## src/rtl/conv3x3_stream_engine_if.sv

```systemverilog
// Pixel/result bus of the 3x3 convolution engine, plus its control and debug view.
// Inputs are sampled on every rising clk edge while ena=1; results are single-cycle out_valid pulses with no backpressure.
interface conv3x3_stream_engine_if #(
    parameter int DATA_W = 8
);
    logic              ena;
    logic              mode;
    logic              in_valid;
    logic [DATA_W-1:0] in_data;
    logic              out_valid;
    logic [DATA_W-1:0] out_data;
    logic              frame_done;
    logic              kernel_ok;
    logic              dbg_run;

    modport master (
        output ena, mode, in_valid, in_data,
        input  out_valid, out_data, frame_done, kernel_ok, dbg_run
    );

    modport slave (
        input  ena, mode, in_valid, in_data,
        output out_valid, out_data, frame_done, kernel_ok, dbg_run
    );
endinterface

```

## src/rtl/conv3x3_stream_engine.sv

```systemverilog
// Streaming 3x3 convolution: two line buffers feed a sliding window, a loadable signed kernel,
// a product register stage and a sum/shift/clamp stage (result two edges after the accepting beat).
module conv3x3_stream_engine #(
    parameter int DATA_W = 8,
    parameter int COEF_W = 4,
    parameter int IMG_W  = 8,
    parameter int IMG_H  = 8,
    parameter int SHIFT  = 0
) (
    input  logic                        clk,
    input  logic                        rst_n,
    conv3x3_stream_engine_if.slave      bus
);
    localparam int CW     = $clog2(IMG_W);
    localparam int RW     = $clog2(IMG_H);
    localparam int PROD_W = DATA_W + COEF_W + 1;
    localparam int ACC_W  = DATA_W + COEF_W + 4;

    localparam logic [CW-1:0] COL_LAST = CW'(IMG_W - 1);
    localparam logic [RW-1:0] ROW_LAST = RW'(IMG_H - 1);
    localparam logic [CW-1:0] COL_TWO  = CW'(2);
    localparam logic [RW-1:0] ROW_TWO  = RW'(2);
    localparam logic signed [ACC_W-1:0] MAX_OUT = ACC_W'((1 << DATA_W) - 1);

    typedef enum logic {ST_LOAD, ST_RUN} state_t;

    state_t                     state_q, state_d;
    logic [CW-1:0]              col_q, col_d;
    logic [RW-1:0]              row_q, row_d;
    logic [3:0]                 idx_q, idx_d;
    logic                       kernel_ok_q, kernel_ok_d;
    logic signed [COEF_W-1:0]   coef_q [9];
    logic signed [COEF_W-1:0]   coef_d [9];
    logic [DATA_W-1:0]          lb1_q [IMG_W];
    logic [DATA_W-1:0]          lb1_d [IMG_W];
    logic [DATA_W-1:0]          lb2_q [IMG_W];
    logic [DATA_W-1:0]          lb2_d [IMG_W];
    logic [DATA_W-1:0]          win_q [9];
    logic [DATA_W-1:0]          win_d [9];
    logic                       win_v_q, win_v_d;
    logic signed [PROD_W-1:0]   prod_q [9];
    logic signed [PROD_W-1:0]   prod_d [9];
    logic                       prod_v_q, prod_v_d;
    logic                       out_v_q, out_v_d;
    logic [DATA_W-1:0]          out_data_q, out_data_d;
    logic                       frame_done_q, frame_done_d;
    logic signed [ACC_W-1:0]    acc;
    logic signed [ACC_W-1:0]    res;

    always_comb begin
        state_d      = state_q;
        col_d        = col_q;
        row_d        = row_q;
        idx_d        = idx_q;
        kernel_ok_d  = kernel_ok_q;
        coef_d       = coef_q;
        lb1_d        = lb1_q;
        lb2_d        = lb2_q;
        win_d        = win_q;
        win_v_d      = win_v_q;
        prod_d       = prod_q;
        prod_v_d     = prod_v_q;
        out_v_d      = out_v_q;
        out_data_d   = out_data_q;
        frame_done_d = frame_done_q;
        acc          = '0;
        for (int i = 0; i < 9; i++) begin
            acc = acc + {{(ACC_W - PROD_W){prod_q[i][PROD_W-1]}}, prod_q[i]};
        end
        res = acc >>> SHIFT;

        // With ena low nothing moves: the defaults above freeze every register.
        if (bus.ena) begin
            state_d      = bus.mode ? ST_RUN : ST_LOAD;
            frame_done_d = 1'b0;
            win_v_d      = 1'b0;
            prod_v_d     = win_v_q;
            out_v_d      = prod_v_q;
            for (int i = 0; i < 9; i++) begin
                prod_d[i] = {{(PROD_W - COEF_W){coef_q[i][COEF_W-1]}}, coef_q[i]}
                          * {{(PROD_W - DATA_W){1'b0}}, win_q[i]};
            end
            if (prod_v_q) begin
                if (res < 0)
                    out_data_d = '0;
                else if (res > MAX_OUT)
                    out_data_d = MAX_OUT[DATA_W-1:0];
                else
                    out_data_d = res[DATA_W-1:0];
            end

            if (state_d != state_q) begin
                col_d    = '0;
                row_d    = '0;
                idx_d    = '0;
                prod_v_d = 1'b0;
                out_v_d  = 1'b0;
            end else if (bus.in_valid && state_q == ST_LOAD) begin
                coef_d[idx_q] = bus.in_data[COEF_W-1:0];
                if (idx_q == 4'd8) begin
                    idx_d       = '0;
                    kernel_ok_d = 1'b1;
                end else begin
                    idx_d = idx_q + 4'd1;
                end
            end else if (bus.in_valid) begin
                // Window row 0 is the oldest line; column 2 is the newest pixel.
                win_d[0] = win_q[1];
                win_d[1] = win_q[2];
                win_d[2] = lb2_q[col_q];
                win_d[3] = win_q[4];
                win_d[4] = win_q[5];
                win_d[5] = lb1_q[col_q];
                win_d[6] = win_q[7];
                win_d[7] = win_q[8];
                win_d[8] = bus.in_data;
                lb2_d[col_q] = lb1_q[col_q];
                lb1_d[col_q] = bus.in_data;
                win_v_d = (row_q >= ROW_TWO) && (col_q >= COL_TWO);
                if (col_q == COL_LAST) begin
                    col_d = '0;
                    if (row_q == ROW_LAST) begin
                        row_d        = '0;
                        frame_done_d = 1'b1;
                    end else begin
                        row_d = row_q + 1'b1;
                    end
                end else begin
                    col_d = col_q + 1'b1;
                end
            end
        end
    end

    always_ff @(posedge clk) begin
        if (!rst_n) begin
            state_q      <= ST_LOAD;
            col_q        <= '0;
            row_q        <= '0;
            idx_q        <= '0;
            kernel_ok_q  <= 1'b0;
            win_v_q      <= 1'b0;
            prod_v_q     <= 1'b0;
            out_v_q      <= 1'b0;
            out_data_q   <= '0;
            frame_done_q <= 1'b0;
            for (int i = 0; i < 9; i++) begin
                coef_q[i] <= '0;
                win_q[i]  <= '0;
                prod_q[i] <= '0;
            end
            for (int i = 0; i < IMG_W; i++) begin
                lb1_q[i] <= '0;
                lb2_q[i] <= '0;
            end
        end else begin
            state_q      <= state_d;
            col_q        <= col_d;
            row_q        <= row_d;
            idx_q        <= idx_d;
            kernel_ok_q  <= kernel_ok_d;
            win_v_q      <= win_v_d;
            prod_v_q     <= prod_v_d;
            out_v_q      <= out_v_d;
            out_data_q   <= out_data_d;
            frame_done_q <= frame_done_d;
            coef_q       <= coef_d;
            win_q        <= win_d;
            prod_q       <= prod_d;
            lb1_q        <= lb1_d;
            lb2_q        <= lb2_d;
        end
    end

    assign bus.out_valid  = out_v_q & bus.ena;
    assign bus.frame_done = frame_done_q & bus.ena;
    assign bus.out_data   = out_data_q;
    assign bus.kernel_ok  = kernel_ok_q;
    assign bus.dbg_run    = (state_q == ST_RUN);
endmodule

```

## src/flat_wrapper.sv

```systemverilog
// flat-port wrapper written by rule: the top's interface ports become plain ports
module conv3x3_stream_engine_flat 
#(
    parameter int DATA_W = 8,
    parameter int COEF_W = 4,
    parameter int IMG_W  = 8,
    parameter int IMG_H  = 8,
    parameter int SHIFT  = 0
)
  (clk, rst_n, bus_ena, bus_mode, bus_in_valid, bus_in_data, bus_out_valid, bus_out_data, bus_frame_done, bus_kernel_ok, bus_dbg_run);
  conv3x3_stream_engine_if #(.DATA_W(DATA_W)) bus_i ();
  input  logic clk;
  input  logic rst_n;
  input wire logic [$bits(bus_i.ena)-1:0] bus_ena;
  input wire logic [$bits(bus_i.mode)-1:0] bus_mode;
  input wire logic [$bits(bus_i.in_valid)-1:0] bus_in_valid;
  input wire logic [$bits(bus_i.in_data)-1:0] bus_in_data;
  output wire logic [$bits(bus_i.out_valid)-1:0] bus_out_valid;
  output wire logic [$bits(bus_i.out_data)-1:0] bus_out_data;
  output wire logic [$bits(bus_i.frame_done)-1:0] bus_frame_done;
  output wire logic [$bits(bus_i.kernel_ok)-1:0] bus_kernel_ok;
  output wire logic [$bits(bus_i.dbg_run)-1:0] bus_dbg_run;
  assign bus_i.ena = bus_ena;
  assign bus_i.mode = bus_mode;
  assign bus_i.in_valid = bus_in_valid;
  assign bus_i.in_data = bus_in_data;
  assign bus_out_valid = bus_i.out_valid;
  assign bus_out_data = bus_i.out_data;
  assign bus_frame_done = bus_i.frame_done;
  assign bus_kernel_ok = bus_i.kernel_ok;
  assign bus_dbg_run = bus_i.dbg_run;
  conv3x3_stream_engine #(.DATA_W(DATA_W), .COEF_W(COEF_W), .IMG_W(IMG_W), .IMG_H(IMG_H), .SHIFT(SHIFT)) u_core (.clk(clk), .rst_n(rst_n), .bus(bus_i));
endmodule
```

## config.mk

```make
export PLATFORM = ihp-sg13g2
export DESIGN_NAME = conv3x3_stream_engine_flat
export DESIGN_NICKNAME = d
export VERILOG_FILES = /design/src/rtl/conv3x3_stream_engine_if.sv /design/src/rtl/conv3x3_stream_engine.sv /design/src/flat_wrapper.sv
export SDC_FILE = /design/constraint.sdc
export NUM_CORES = 1
export LEC_CHECK = 0
export ABC_AREA = 1
export ABC_CLOCK_PERIOD_IN_PS = 3800
export BUFFER_PORTS_ARGS = -buffer_cell sg13g2_buf_2
export CELL_PAD_IN_SITES_DETAIL_PLACEMENT = 0
export CELL_PAD_IN_SITES_GLOBAL_PLACEMENT = 1
export CORE_MARGIN = 20
export CORE_UTILIZATION = 50
export CTS_BUF_LIST = sg13g2_buf_16
export CTS_CLUSTER_DIAMETER = 120
export DETAILED_ROUTE_END_ITERATION = 16
export GPL_TIMING_DRIVEN = 0
export MAX_ROUTING_LAYER = Metal4
export PLACE_DENSITY = 0.84
export REMOVE_ABC_BUFFERS = 1
export SETUP_SLACK_MARGIN = 0.02
export SYNTH_ARGS = -nofsm -noshare
export SYNTH_HDL_FRONTEND = slang
export SYNTH_SLANG_ARGS = --single-unit
```

## constraint.sdc

```tcl
create_clock -name clk -period 3.8 [get_ports clk]
set_input_delay 0.38 -clock clk [delete_from_list [all_inputs] [get_ports clk]]
set_output_delay 0.38 -clock clk [all_outputs]
set_load 0.02 [all_outputs]
```

==> results of run 1 <==
## worst max-delay path by stage
| stage | endpoint | slack, ns |
|---|---|---|
| 3_3_place_gp | u_core.lb1_q[41] | -8.22 |
| 5_1_grt | u_core.bus.out_data[4] | -0.08 |
| 6_report | u_core.lb2_q[15] | 0.23 |
| 2_1_floorplan | u_core.lb1_q[32] | -1.88 |
| 3_5_place_dp | u_core.lb2_q[15] | -0.40 |
| 4_1_cts | u_core.lb2_q[8] | 0.05 |
## cells in the mapped netlist
| library cell | number | area (um2) |
|---|---|---|
| a221oi_1 | 9 | 130.6 |
| buf_2 | 9 | 81.65 |
| inv_2 | 3 | 21.77 |
| nor2_2 | 6 | 65.32 |
| nand3_1 | 203 | 1842 |
| inv_1 | 388 | 2112 |
| mux2_1 | 4 | 72.58 |
| nand2_1 | 586 | 4253 |
| nor2_1 | 211 | 1531 |
| nand2b_2 | 3 | 43.55 |
| nor2b_1 | 102 | 925.3 |
| buf_4 | 2 | 29.03 |
| nor2b_2 | 3 | 38.10 |
| xor2_1 | 110 | 1597 |
| buf_1 | 281 | 2039 |
| or2_2 | 1 | 10.89 |
| o21ai_1 | 394 | 3574 |
| or2_1 | 23 | 208.7 |
| nand2_2 | 61 | 664.1 |
| tiehi | 1 | 7.258 |
| nor4_1 | 2 | 21.77 |
| buf_8 | 6 | 141.5 |
| inv_4 | 2 | 21.77 |
| xnor2_1 | 377 | 5472 |
| nand3b_1 | 10 | 127.0 |
| dfrbpq_1 | 368 | 18030 |
| a21oi_1 | 498 | 4518 |
| nor3_1 | 66 | 598.8 |
| and3_1 | 2 | 25.40 |
| a22oi_1 | 39 | 423.1 |
| a21oi_2 | 11 | 159.7 |
| nand4_1 | 2 | 21.77 |
| nand2b_1 | 138 | 1252 |
| and4_1 | 1 | 14.52 |
| a21o_1 | 30 | 381.0 |
| and2_1 | 33 | 299.4 |
## power groups by stage
stage / Clock [uW] / Combinational (uW) / Sequential (uW)
2_1_floorplan: 0 / 791 / 5440
3_3_place_gp: 0 / 1080 / 5460
3_5_place_dp: 0 / 1090 / 5460
4_1_cts: 3460 / 1090 / 5410
5_1_grt: 3610 / 1280 / 5420
6_report: 3450 / 1130 / 5410
## what timing repair did
| item | 4_1_cts | 5_1_grt |
|---|---|---|
| setup buffers | 0 | 30 |
| cloned | 0 | 0 |
| endpoints found under the setup margin | 5 | 49 |
| resized for setup | 1 | 26 |
| pin swaps | 0 | 36 |
## layout by cell type (no fill, tap or decap), types with 70 or more instances in the layout
master	count
tiehi	368
xnor2_1	377
inv_1	388
nand3_1	203
nor2_1	208
nand2_2	70
xor2_1	110
o21ai_1	394
a21oi_1	493
buf_1	276
nor2b_1	101
dfrbpq_1	364
nand2b_1	137
nand2_1	577
## final cells by class
class	count	area share
Sequential cell	368	0.3211
Multi-Input combinational cell	2925	0.5048
Tie cell	368	0.04755
Clock buffer	58	0.04684
Clock inverter	1	0.0001292
Inverter	393	0.03838
Timing Repair Buffer	309	0.04119
## kinds of logic (layout without fill, tap and decap cells)
| logic type | Yosys count | in the layout | share of synthesized area |
|---|---|---|---|
| simple gates | 1453 | 1453 | 0.2353 |
| compound gates | 981 | 981 | 0.1810 |
| buf+inv | 691 | 761 | 0.08762 |
| xor+xnor | 487 | 487 | 0.1393 |
| mux | 4 | 4 | 0.001430 |
| flops | 368 | 368 | 0.3552 |
| other cells | 1 | 368 | 0.0001430 |
## sequential cells by signal, indices dropped and copies added, names as in the netlist
signal	flops
u_core.prod_q	108
u_core.bus.kernel_ok	1
u_core.prod_v_q	1
u_core.win_v_q	1
u_core.bus.dbg_run	1
u_core.frame_done_q	1
u_core.win_q	72
u_core.bus.out_data	8
u_core.idx_q	4
u_core.col_q	3
u_core.lb2_q	64
u_core.lb1_q	64
u_core.out_v_q	1
u_core.coef_q	36
u_core.row_q	3
## per-layer routing
| layer | GRT usage | vias to the layer above | routed length (um) |
|---|---|---|---|
| Metal5 | - | - | 0 |
| Metal2 | 0.2607 | 11190 | 55140 |
| Metal3 | 0.1735 | 590 | 47030 |
| Metal4 | 0.003136 | 0 | 4528 |
| Metal1 | - | 13590 | - |
## worst min-delay path, stage by stage, from the launching register on
cell	delay, ns
dfrbpq_1	0.17
inv_1	0.03
a21oi_1	0.05
## per-stage QoR
stage	utilization	hold WS [ns]	std cells	setup TNS, ns	worst slack [ns]
global placement	0.5142	0.2831	4078	-1109.11	-8.215
finish	0.5625	0.2851	4422	0	0.2267
floorplan	-	0.2649	4054	-137.22	-1.882
global route	0.5625	0.2680	4422	-0.5193	-0.07973
detailed placement	0.5328	0.2780	4333	-10.15	-0.3965
CTS	0.5592	0.2519	4392	0	0.05035
==> results_dict.tcl, run 1 <==
set metrics [dict create \
    status "finished, final reports clean" \
    ir_drop_uv 5776 \
    slew_headroom 0.7409 \
    switching_share 0.2025 \
    cts_max_path_buffers 3 \
    vias_per_cell 5.736 \
    row_count 83 \
    cp_max_fo 8 \
    clock_power_share 0.345 \
    syn_inst 3985 \
    critical_path_depth 19 \
    fp.dieH_um 358.6 \
    cts_buffers 56 \
    grt_max_degree 9 \
    setup_viol 0 \
    net-switching-power_uw 2024 \
    antenna_found_initial 0 \
    worstPathCellList "buf_2, buf_1, buf_2, nand2_1, nor2_1, buf_2, buf_1, buf_1, buf_1, inv_1, buf_1, buf_2, buf_1, nor2_1, buf_1, buf_2, buf_1, o21ai_1, a21oi_1" \
    rr_endpoint "u_core.lb2_q[15]" \
    nets 4434 \
    fmax_ghz 0.2799 \
    combPwrFrac 0.113 \
    drc_errors 0 \
    p_leak_uw 2.933 \
    ys_ff_latch 368 \
    track_usage 0.1479 \
    die-area_mm2 0.1286 \
    syn2layout_area_growth_pct 10.66 \
    root_buffer "buf_16" \
    regToRegSetupSlack_ns 0.30 \
    first_global_vias 24960 \
    max_cap_violations 0 \
    routed_wl_mm 106.7 \
    rsz0062_at_grt "yes" \
    pin_count 25 \
    hp-class "reg2reg" \
    r2r-start "u_core.col_q[0]" \
    tap_cells 0 \
    period_share 0.9403 \
    drv_fanout 0 \
    clk_latency_ns 0.29 \
    crit_path_start_kind "input port" \
    yosysSeqAreaShare 0.3552 \
    worst_pin_slew_ns 0.6497 \
    cts_tree "done" \
    portBuffers 24 \
    period_needed_ns 3.573 \
    htree_levels 3 \
    start_util 0.5083 \
    min_from "u_core.coef_q[10]" \
    ys_warn_count 1 \
    place_area_mm2 0.05319 \
    slowest_stage "buf_2" \
    reg2reg_depth 18 \
    path_clk_slew_ns 0.02 \
    worstPathRequired_ns 3.95 \
    multi_input_area_mm2 0.02835 \
    netlist_area_mm2 0.05075 \
    overflow 0 \
    diodes 0 \
    antenna_left 0 \
    avgSynthCellArea_um2 12.74 \
    critPathKind "in2reg" \
    wl_per_cell_um 24.13 \
    fill_cells 5835 \
    critical_path_arrival_ns 3.73 \
    cp_common_cell "buf_1" \
    cp_top_family "buffers and inverters" \
    core_mm2 0.09984 \
    fin_skew_ns 0.009998 \
    max_stage_delay_ns 0.24 \
    hold_violations 0 \
    dr_total_vias 25370 \
    end_kind "flip-flop" \
    hold_end "u_core.coef_q[10]" \
    yosysUniqueCellTypes 36 \
    power_uw 9996 \
    p_int_uw 7969 \
    dr.pass1.iters 4 \
    drive_gt1_frac 0.04636 \
    grt_pass1_wl_mm 163.3 \
    dpl.hpwl_mm 85.14 \
    hold_depth 2 \
    drt-initial-drc-count 1331 \
    power_density_mw_per_mm2 178.0 \
    place_congestion 0.5638 \
    crit_buf_inv 14 \
    power_frac_seq 0.542 \
    crit_start "bus_ena" \
    cts-hold-fix-buffers 0 \
    final_area_mm2 0.05616 \
    regArea_mm2 0.01804 \
    cts_sinks 368 \
    die_w_um 358.6 \
    slew_viol_final 0 \
]
(Power assumes the default switching activity.)
==> run 2: changes to the inputs <==
ABC_CLOCK_PERIOD_IN_PS = 3500   (was 3800)
MAX_ROUTING_LAYER = default   (was Metal4)
clock period = 3.5 ns   (was 3.8 ns; I/O delays follow)
==> run 2 against run 1 <==
Setup slack got worse by 0.28 ns. Cell count rose by 0.57%. Sequential share of layout area fell by 0.11 points. Combinational power rose by 12%. Global-route usage fell by 4.1 points. Flip-flop and latch count did not move. Register-to-register slack got worse by 0.35 ns. Highest routed layer is now Metal5. First-iteration DRC count fell by 0.90%. The flow now finishes with violations (setup timing).
==> results_dict.tcl, run 2 (synthesis gave the netlist of run 1 again) <==
set metrics [dict create \
    combPwrFrac 0.116 \
    fin_skew_ns 0.01088 \
    diodes 0 \
    p_leak_uw 2.923 \
    place_congestion 0.4610 \
    die-area_mm2 0.1286 \
    violations "setup timing" \
    post-route-util 0.5645 \
    drc_errors 0 \
    max_cap_violations 0 \
    antenna_left 0 \
    dpl_worst_slack_ns -0.6665 \
    drv_fanout 0 \
    fill_cells 5822 \
    clock_power_share 0.344 \
    cp_common_cell "buf_1" \
    worstPathRequired_ns 3.65 \
    max_stage_delay_ns 0.19 \
    multi_input_area_mm2 0.02833 \
    worst_pin_slew_ns 0.6538 \
    pin_count 25 \
    hp-class "in2reg" \
    period_share 1.016 \
    fin_ws_ns -0.05436 \
    critical_path_arrival_ns 3.71 \
    vias_per_cell 5.716 \
    htree_levels 3 \
    end_kind "flip-flop" \
    final_cell_mix "nand2_1, a21oi_1, o21ai_1" \
    period_needed_ns 3.554 \
    crit_buf_inv 19 \
    cts_sinks 368 \
    power_uw 10900 \
    slowest_stage "dfrbpq_2" \
    clk_latency_ns 0.29 \
    critPathKind "reg2reg" \
    power_density_mw_per_mm2 193.3 \
    net-switching-power_uw 2213 \
    grt_pass1_wl_mm 163.1 \
    die_w_um 358.6 \
    start_util 0.5083 \
    drt-initial-drc-count 1319 \
    nets 4459 \
    ir_drop_uv 6051 \
    cts_max_path_buffers 3 \
    antenna_found_initial 0 \
    drive_gt1_frac 0.04700 \
    regArea_mm2 0.01804 \
    cp_max_fo 4 \
    routed_wl_mm 106.8 \
    overflow 0 \
    slew_headroom 0.7393 \
    cp_top_family "simple AND/OR/NAND/NOR gates" \
    reg_top3 "u_core.prod_q (108), u_core.win_q (72)" \
    portBuffers 24 \
    grt_max_degree 9 \
    fp.dieH_um 358.6 \
    path_clk_slew_ns 0.03 \
    slew_viol_final 0 \
    crit_path_start_kind "flip-flop" \
    final_common_cell "nand2_1" \
    fmax_ghz 0.2813 \
    p_int_uw 8680 \
    track_usage 0.1071 \
    hold_violations 0 \
    rsz0062_at_grt "yes" \
    syn2layout_area_growth_pct 11.05 \
    status "complete, but fails checks" \
    place_area_mm2 0.05319 \
    core_mm2 0.09984 \
    tap_cells 0 \
    dr.pass1.iters 5 \
    max_flop_register "u_core.prod_q" \
    power_frac_seq 0.539 \
    switching_share 0.2031 \
    dpl.hpwl_mm 85.14 \
    cts_tree "done" \
    first_global_vias 24850 \
    setup_viol 1 \
    wl_per_cell_um 24.03 \
    cts_buffers 56 \
    largest_register_ffs 108 \
    dr_total_vias 25420 \
    row_count 83 \
    final_area_mm2 0.05636 \
    root_buffer "buf_16" \
]
-- run 2: path summary, 6_finish.rpt --
path | endpoint | slack [ns] | from | cells after the start
hold reg to reg | u_core.coef_q[10] | 0.28 | u_core.coef_q[10] | 2
setup reg to reg | u_core.bus.out_data[5] | -0.05 | u_core.prod_q[104] | 41
setup / recovery | u_core.bus.out_data[5] | -0.05 | u_core.prod_q[104] | 41
hold / removal | u_core.lb1_q[23] | 0.28 | bus_in_data[7] | 3
-- run 2: final cells by class --
| cell class | instances | share of cell area |
|---|---|---|
| tie | 368 | 0.04739 |
| clock buffer | 58 | 0.04668 |
| timing repair buffer | 334 | 0.04488 |
| multi-input combinational | 2925 | 0.5027 |
| inverter | 393 | 0.03828 |
| sequential | 368 | 0.3200 |
| clock inverter | 1 | 0.0001288 |
-- run 2: timing repair --
action | CTS | global route
setup buffers | 6 | 51
hold buffers | 0 | 0
gates resized for setup | 9 | 19
pin swaps | 7 | 47
setup endpoints to repair | 52 | 64
-- run 2: per-layer routing --
metal   vias up  global-route usage  wire (um)
Metal1    13640                   -          -
Metal2    11220              0.2600      55230
Metal3      543              0.1736      47120
Metal4        6            0.003631       4446
Metal5        -                   0         46
-- run 2: per-stage QoR --
stage | cells | setup TNS (ns) | hold slack, ns
after floorplan | 4054 | -178.16 | 0.2649
after global placement | 4078 | -1188.64 | 0.2831
after detailed placement | 4333 | -27.13 | 0.2780
after CTS | 4398 | 0 | 0.2219
after global routing | 4447 | -2.732 | 0.2393
final | 4447 | -0.05436 | 0.2786
-- run 2: power by group through the flow --
stage / logic (uW) / clock network, uW / registers [uW]
6_report: 1270 / 3750 / 5880
4_1_cts: 1200 / 3760 / 5880
5_1_grt: 1440 / 3920 / 5890
3_3_place_gp: 1170 / 0 / 5930
2_1_floorplan: 859 / 0 / 5900
3_5_place_dp: 1180 / 0 / 5920
-- run 2: worst reg2reg max path: cells and delay by family, from the launching register on --
family	cells	stage delay, ns
AOI/OAI and AO/OA	3	0.28
and+or+nand+nor	18	1.44
xor gates and xnor gates	1	0.09
buffers and inverters	19	1.42
DFF	1	0.19
==> run 3: changes to the inputs <==
BUFFER_PORTS_ARGS = default   (was -buffer_cell sg13g2_buf_2)
DONT_BUFFER_PORTS = 1   (was default)
PLACE_DENSITY = 0.83   (was 0.84)
==> run 3 against run 2 <==
The run still ends with setup timing unresolved. Core utilization decreased by 0.81 points. Worst hold slack got worse by 0.090 ns. Clock power decreased by 2%. Final area decreased by 1.4%. Critical endpoint is now u_core.bus.out_data[6]. Global-route usage decreased by 0.55 points. Count of clock-buffer cells in the layout decreased by 1. Power decreased by 1.4%.
==> results_dict.tcl, run 3 (synthesis gave the netlist of run 1 again) <==
set metrics [dict create \
    critPathKind "reg2reg" \
    diodes 0 \
    dr_total_vias 24810 \
    drt-initial-drc-count 1258 \
    antenna_found_initial 0 \
    antenna_left 0 \
    dr.pass1.iters 4 \
    nets 4338 \
    rsz0062_at_grt "yes" \
    status "complete, but fails checks" \
    track_usage 0.1017 \
    first_global_vias 24210 \
    period_share 1.001 \
    drv_fanout 0 \
    row_count 83 \
    fmax_ghz 0.2853 \
    fill_cells 5820 \
    fin_ws_ns -0.004500 \
    reg_top3 "u_core.prod_q (108), u_core.win_q (72)" \
    clk_latency_ns 0.29 \
    tap_cells 0 \
    hold_violations 0 \
    grt_pass1_wl_mm 156.3 \
    drc_errors 0 \
    fp.dieH_um 358.6 \
    cts_sinks 368 \
    root_buffer "buf_16" \
    cts_max_path_buffers 3 \
    vias_per_cell 5.732 \
    worst_pin_slew_ns 0.6468 \
    hp-class "in2reg" \
    period_needed_ns 3.504 \
    slowest_stage "dfrbpq_2" \
    die-area_mm2 0.1286 \
    die_w_um 358.6 \
    slew_headroom 0.7421 \
    power_uw 10740 \
    largest_register_ffs 108 \
    cts_tree "done" \
    critical_path_arrival_ns 3.66 \
    htree_levels 3 \
    dpl.hpwl_mm 76.77 \
    pin_count 25 \
    portBuffers 0 \
    worstPathRequired_ns 3.65 \
    final_common_cell "nand2_1" \
    max_cap_violations 0 \
    violations "setup timing" \
    start_util 0.5083 \
    fin_skew_ns 0.009422 \
    clock_power_share 0.344 \
    p_leak_uw 2.978 \
    net-switching-power_uw 2113 \
    dpl_worst_slack_ns -0.2155 \
    ir_drop_uv 24390 \
    syn2layout_area_growth_pct 9.452 \
    p_int_uw 8628 \
    max_stage_delay_ns 0.19 \
    switching_share 0.1967 \
    overflow 0 \
    wl_per_cell_um 23.39 \
    cp_common_cell "nand2_2" \
    max_flop_register "u_core.prod_q" \
    crit_path_start_kind "flip-flop" \
    power_density_mw_per_mm2 193.4 \
    cp_max_fo 8 \
    place_congestion 0.4603 \
    slew_viol_final 0 \
    core_mm2 0.09984 \
    cts_buffers 56 \
    end_kind "flip-flop" \
    grt_max_degree 334 \
    final_cell_mix "nand2_1, a21oi_1, o21ai_1" \
    routed_wl_mm 101.2 \
    drive_gt1_frac 0.04945 \
    setup_viol 1 \
    combPwrFrac 0.109 \
    path_clk_slew_ns 0.03 \
    power_frac_seq 0.547 \
]
## run 3: changes by cell type in the layout (fill, tap and decap cells not counted), moves of 3 or more
| cell | before | now |
|---|---|---|
| buf_2 | 34 | 6 |
| nor2_2 | 10 | 15 |
| nand2_2 | 69 | 88 |
| a21oi_2 | 14 | 19 |
| buf_1 | 294 | 200 |
| inv_1 | 387 | 390 |
| nand2_1 | 578 | 559 |
| a21oi_1 | 495 | 490 |
| nor2_1 | 207 | 202 |
## run 3: path summary, 6_finish.rpt
kind                            slack (ns)         startpoint                     end  cells after the start
worst max-delay path                -0.004  u_core.prod_q[91]  u_core.bus.out_data[6]                     39
worst min-delay path                  0.19           bus_mode      u_core.bus.dbg_run                      2
worst max register to register      -0.004  u_core.prod_q[91]  u_core.bus.out_data[6]                     39
worst min register to register        0.29  u_core.coef_q[10]       u_core.coef_q[10]                      2
## run 3: area by class of cell
type,instances,area [um2],area share
tie cells,368,2671,0.04808
repair buffers,213,1608,0.02894
clock inverters,4,29.03,0.0005226
clock buffers,57,2586,0.04654
flip-flops and latches,368,18040,0.3247
inverters,393,2156,0.03880
multi-input cells,2925,28470,0.5125
## run 3: worst max-delay path, delay by kind of cell (launching register included)
family          cells  cell delay (ns)
buf+inv             3             0.28
flops               1             0.19
compound gates      4             0.50
simple gates       32             2.41
## run 3: per-layer routing
metal   track usage  routed length [um]
Metal3       0.1687               45190
Metal2       0.2428               52420
Metal4     0.002211                3569
Metal5            0                  46
## run 3: power groups by stage
| stage | registers, uW | logic (uW) | clock network [uW] |
|---|---|---|---|
| final | 5880 | 1170 | 3690 |
| after floorplan | 5900 | 859 | 0 |
| after CTS | 5880 | 1110 | 3710 |
| after global placement | 5930 | 1050 | 0 |
| after detailed placement | 5930 | 1080 | 0 |
| after global routing | 5890 | 1340 | 3870 |
## run 3: through the flow
| stage | cell area, um2 | setup TNS (ns) | instances | utilization | hold WS (ns) |
|---|---|---|---|---|---|
| floorplan | 51130 | -178.16 | 4054 | - | 0.2649 |
| global placement | 51130 | -841.33 | 4054 | 0.5121 | 0.2807 |
| detailed placement | 52270 | -3.769 | 4211 | 0.5235 | 0.2791 |
| CTS | 55140 | 0 | 4298 | 0.5523 | 0.1418 |
| global route | 55550 | -3.289 | 4328 | 0.5564 | 0.1566 |
| finish | 55550 | -0.004500 | 4328 | 0.5564 | 0.1883 |
## run 3: what timing repair did
action,in CTS,in global routing
pin swaps,25,52
hold buffers,0,0
setup buffers,26,30
endpoints found under the setup margin,8,62
resized for setup,8,46
hold endpoints to repair,0,0
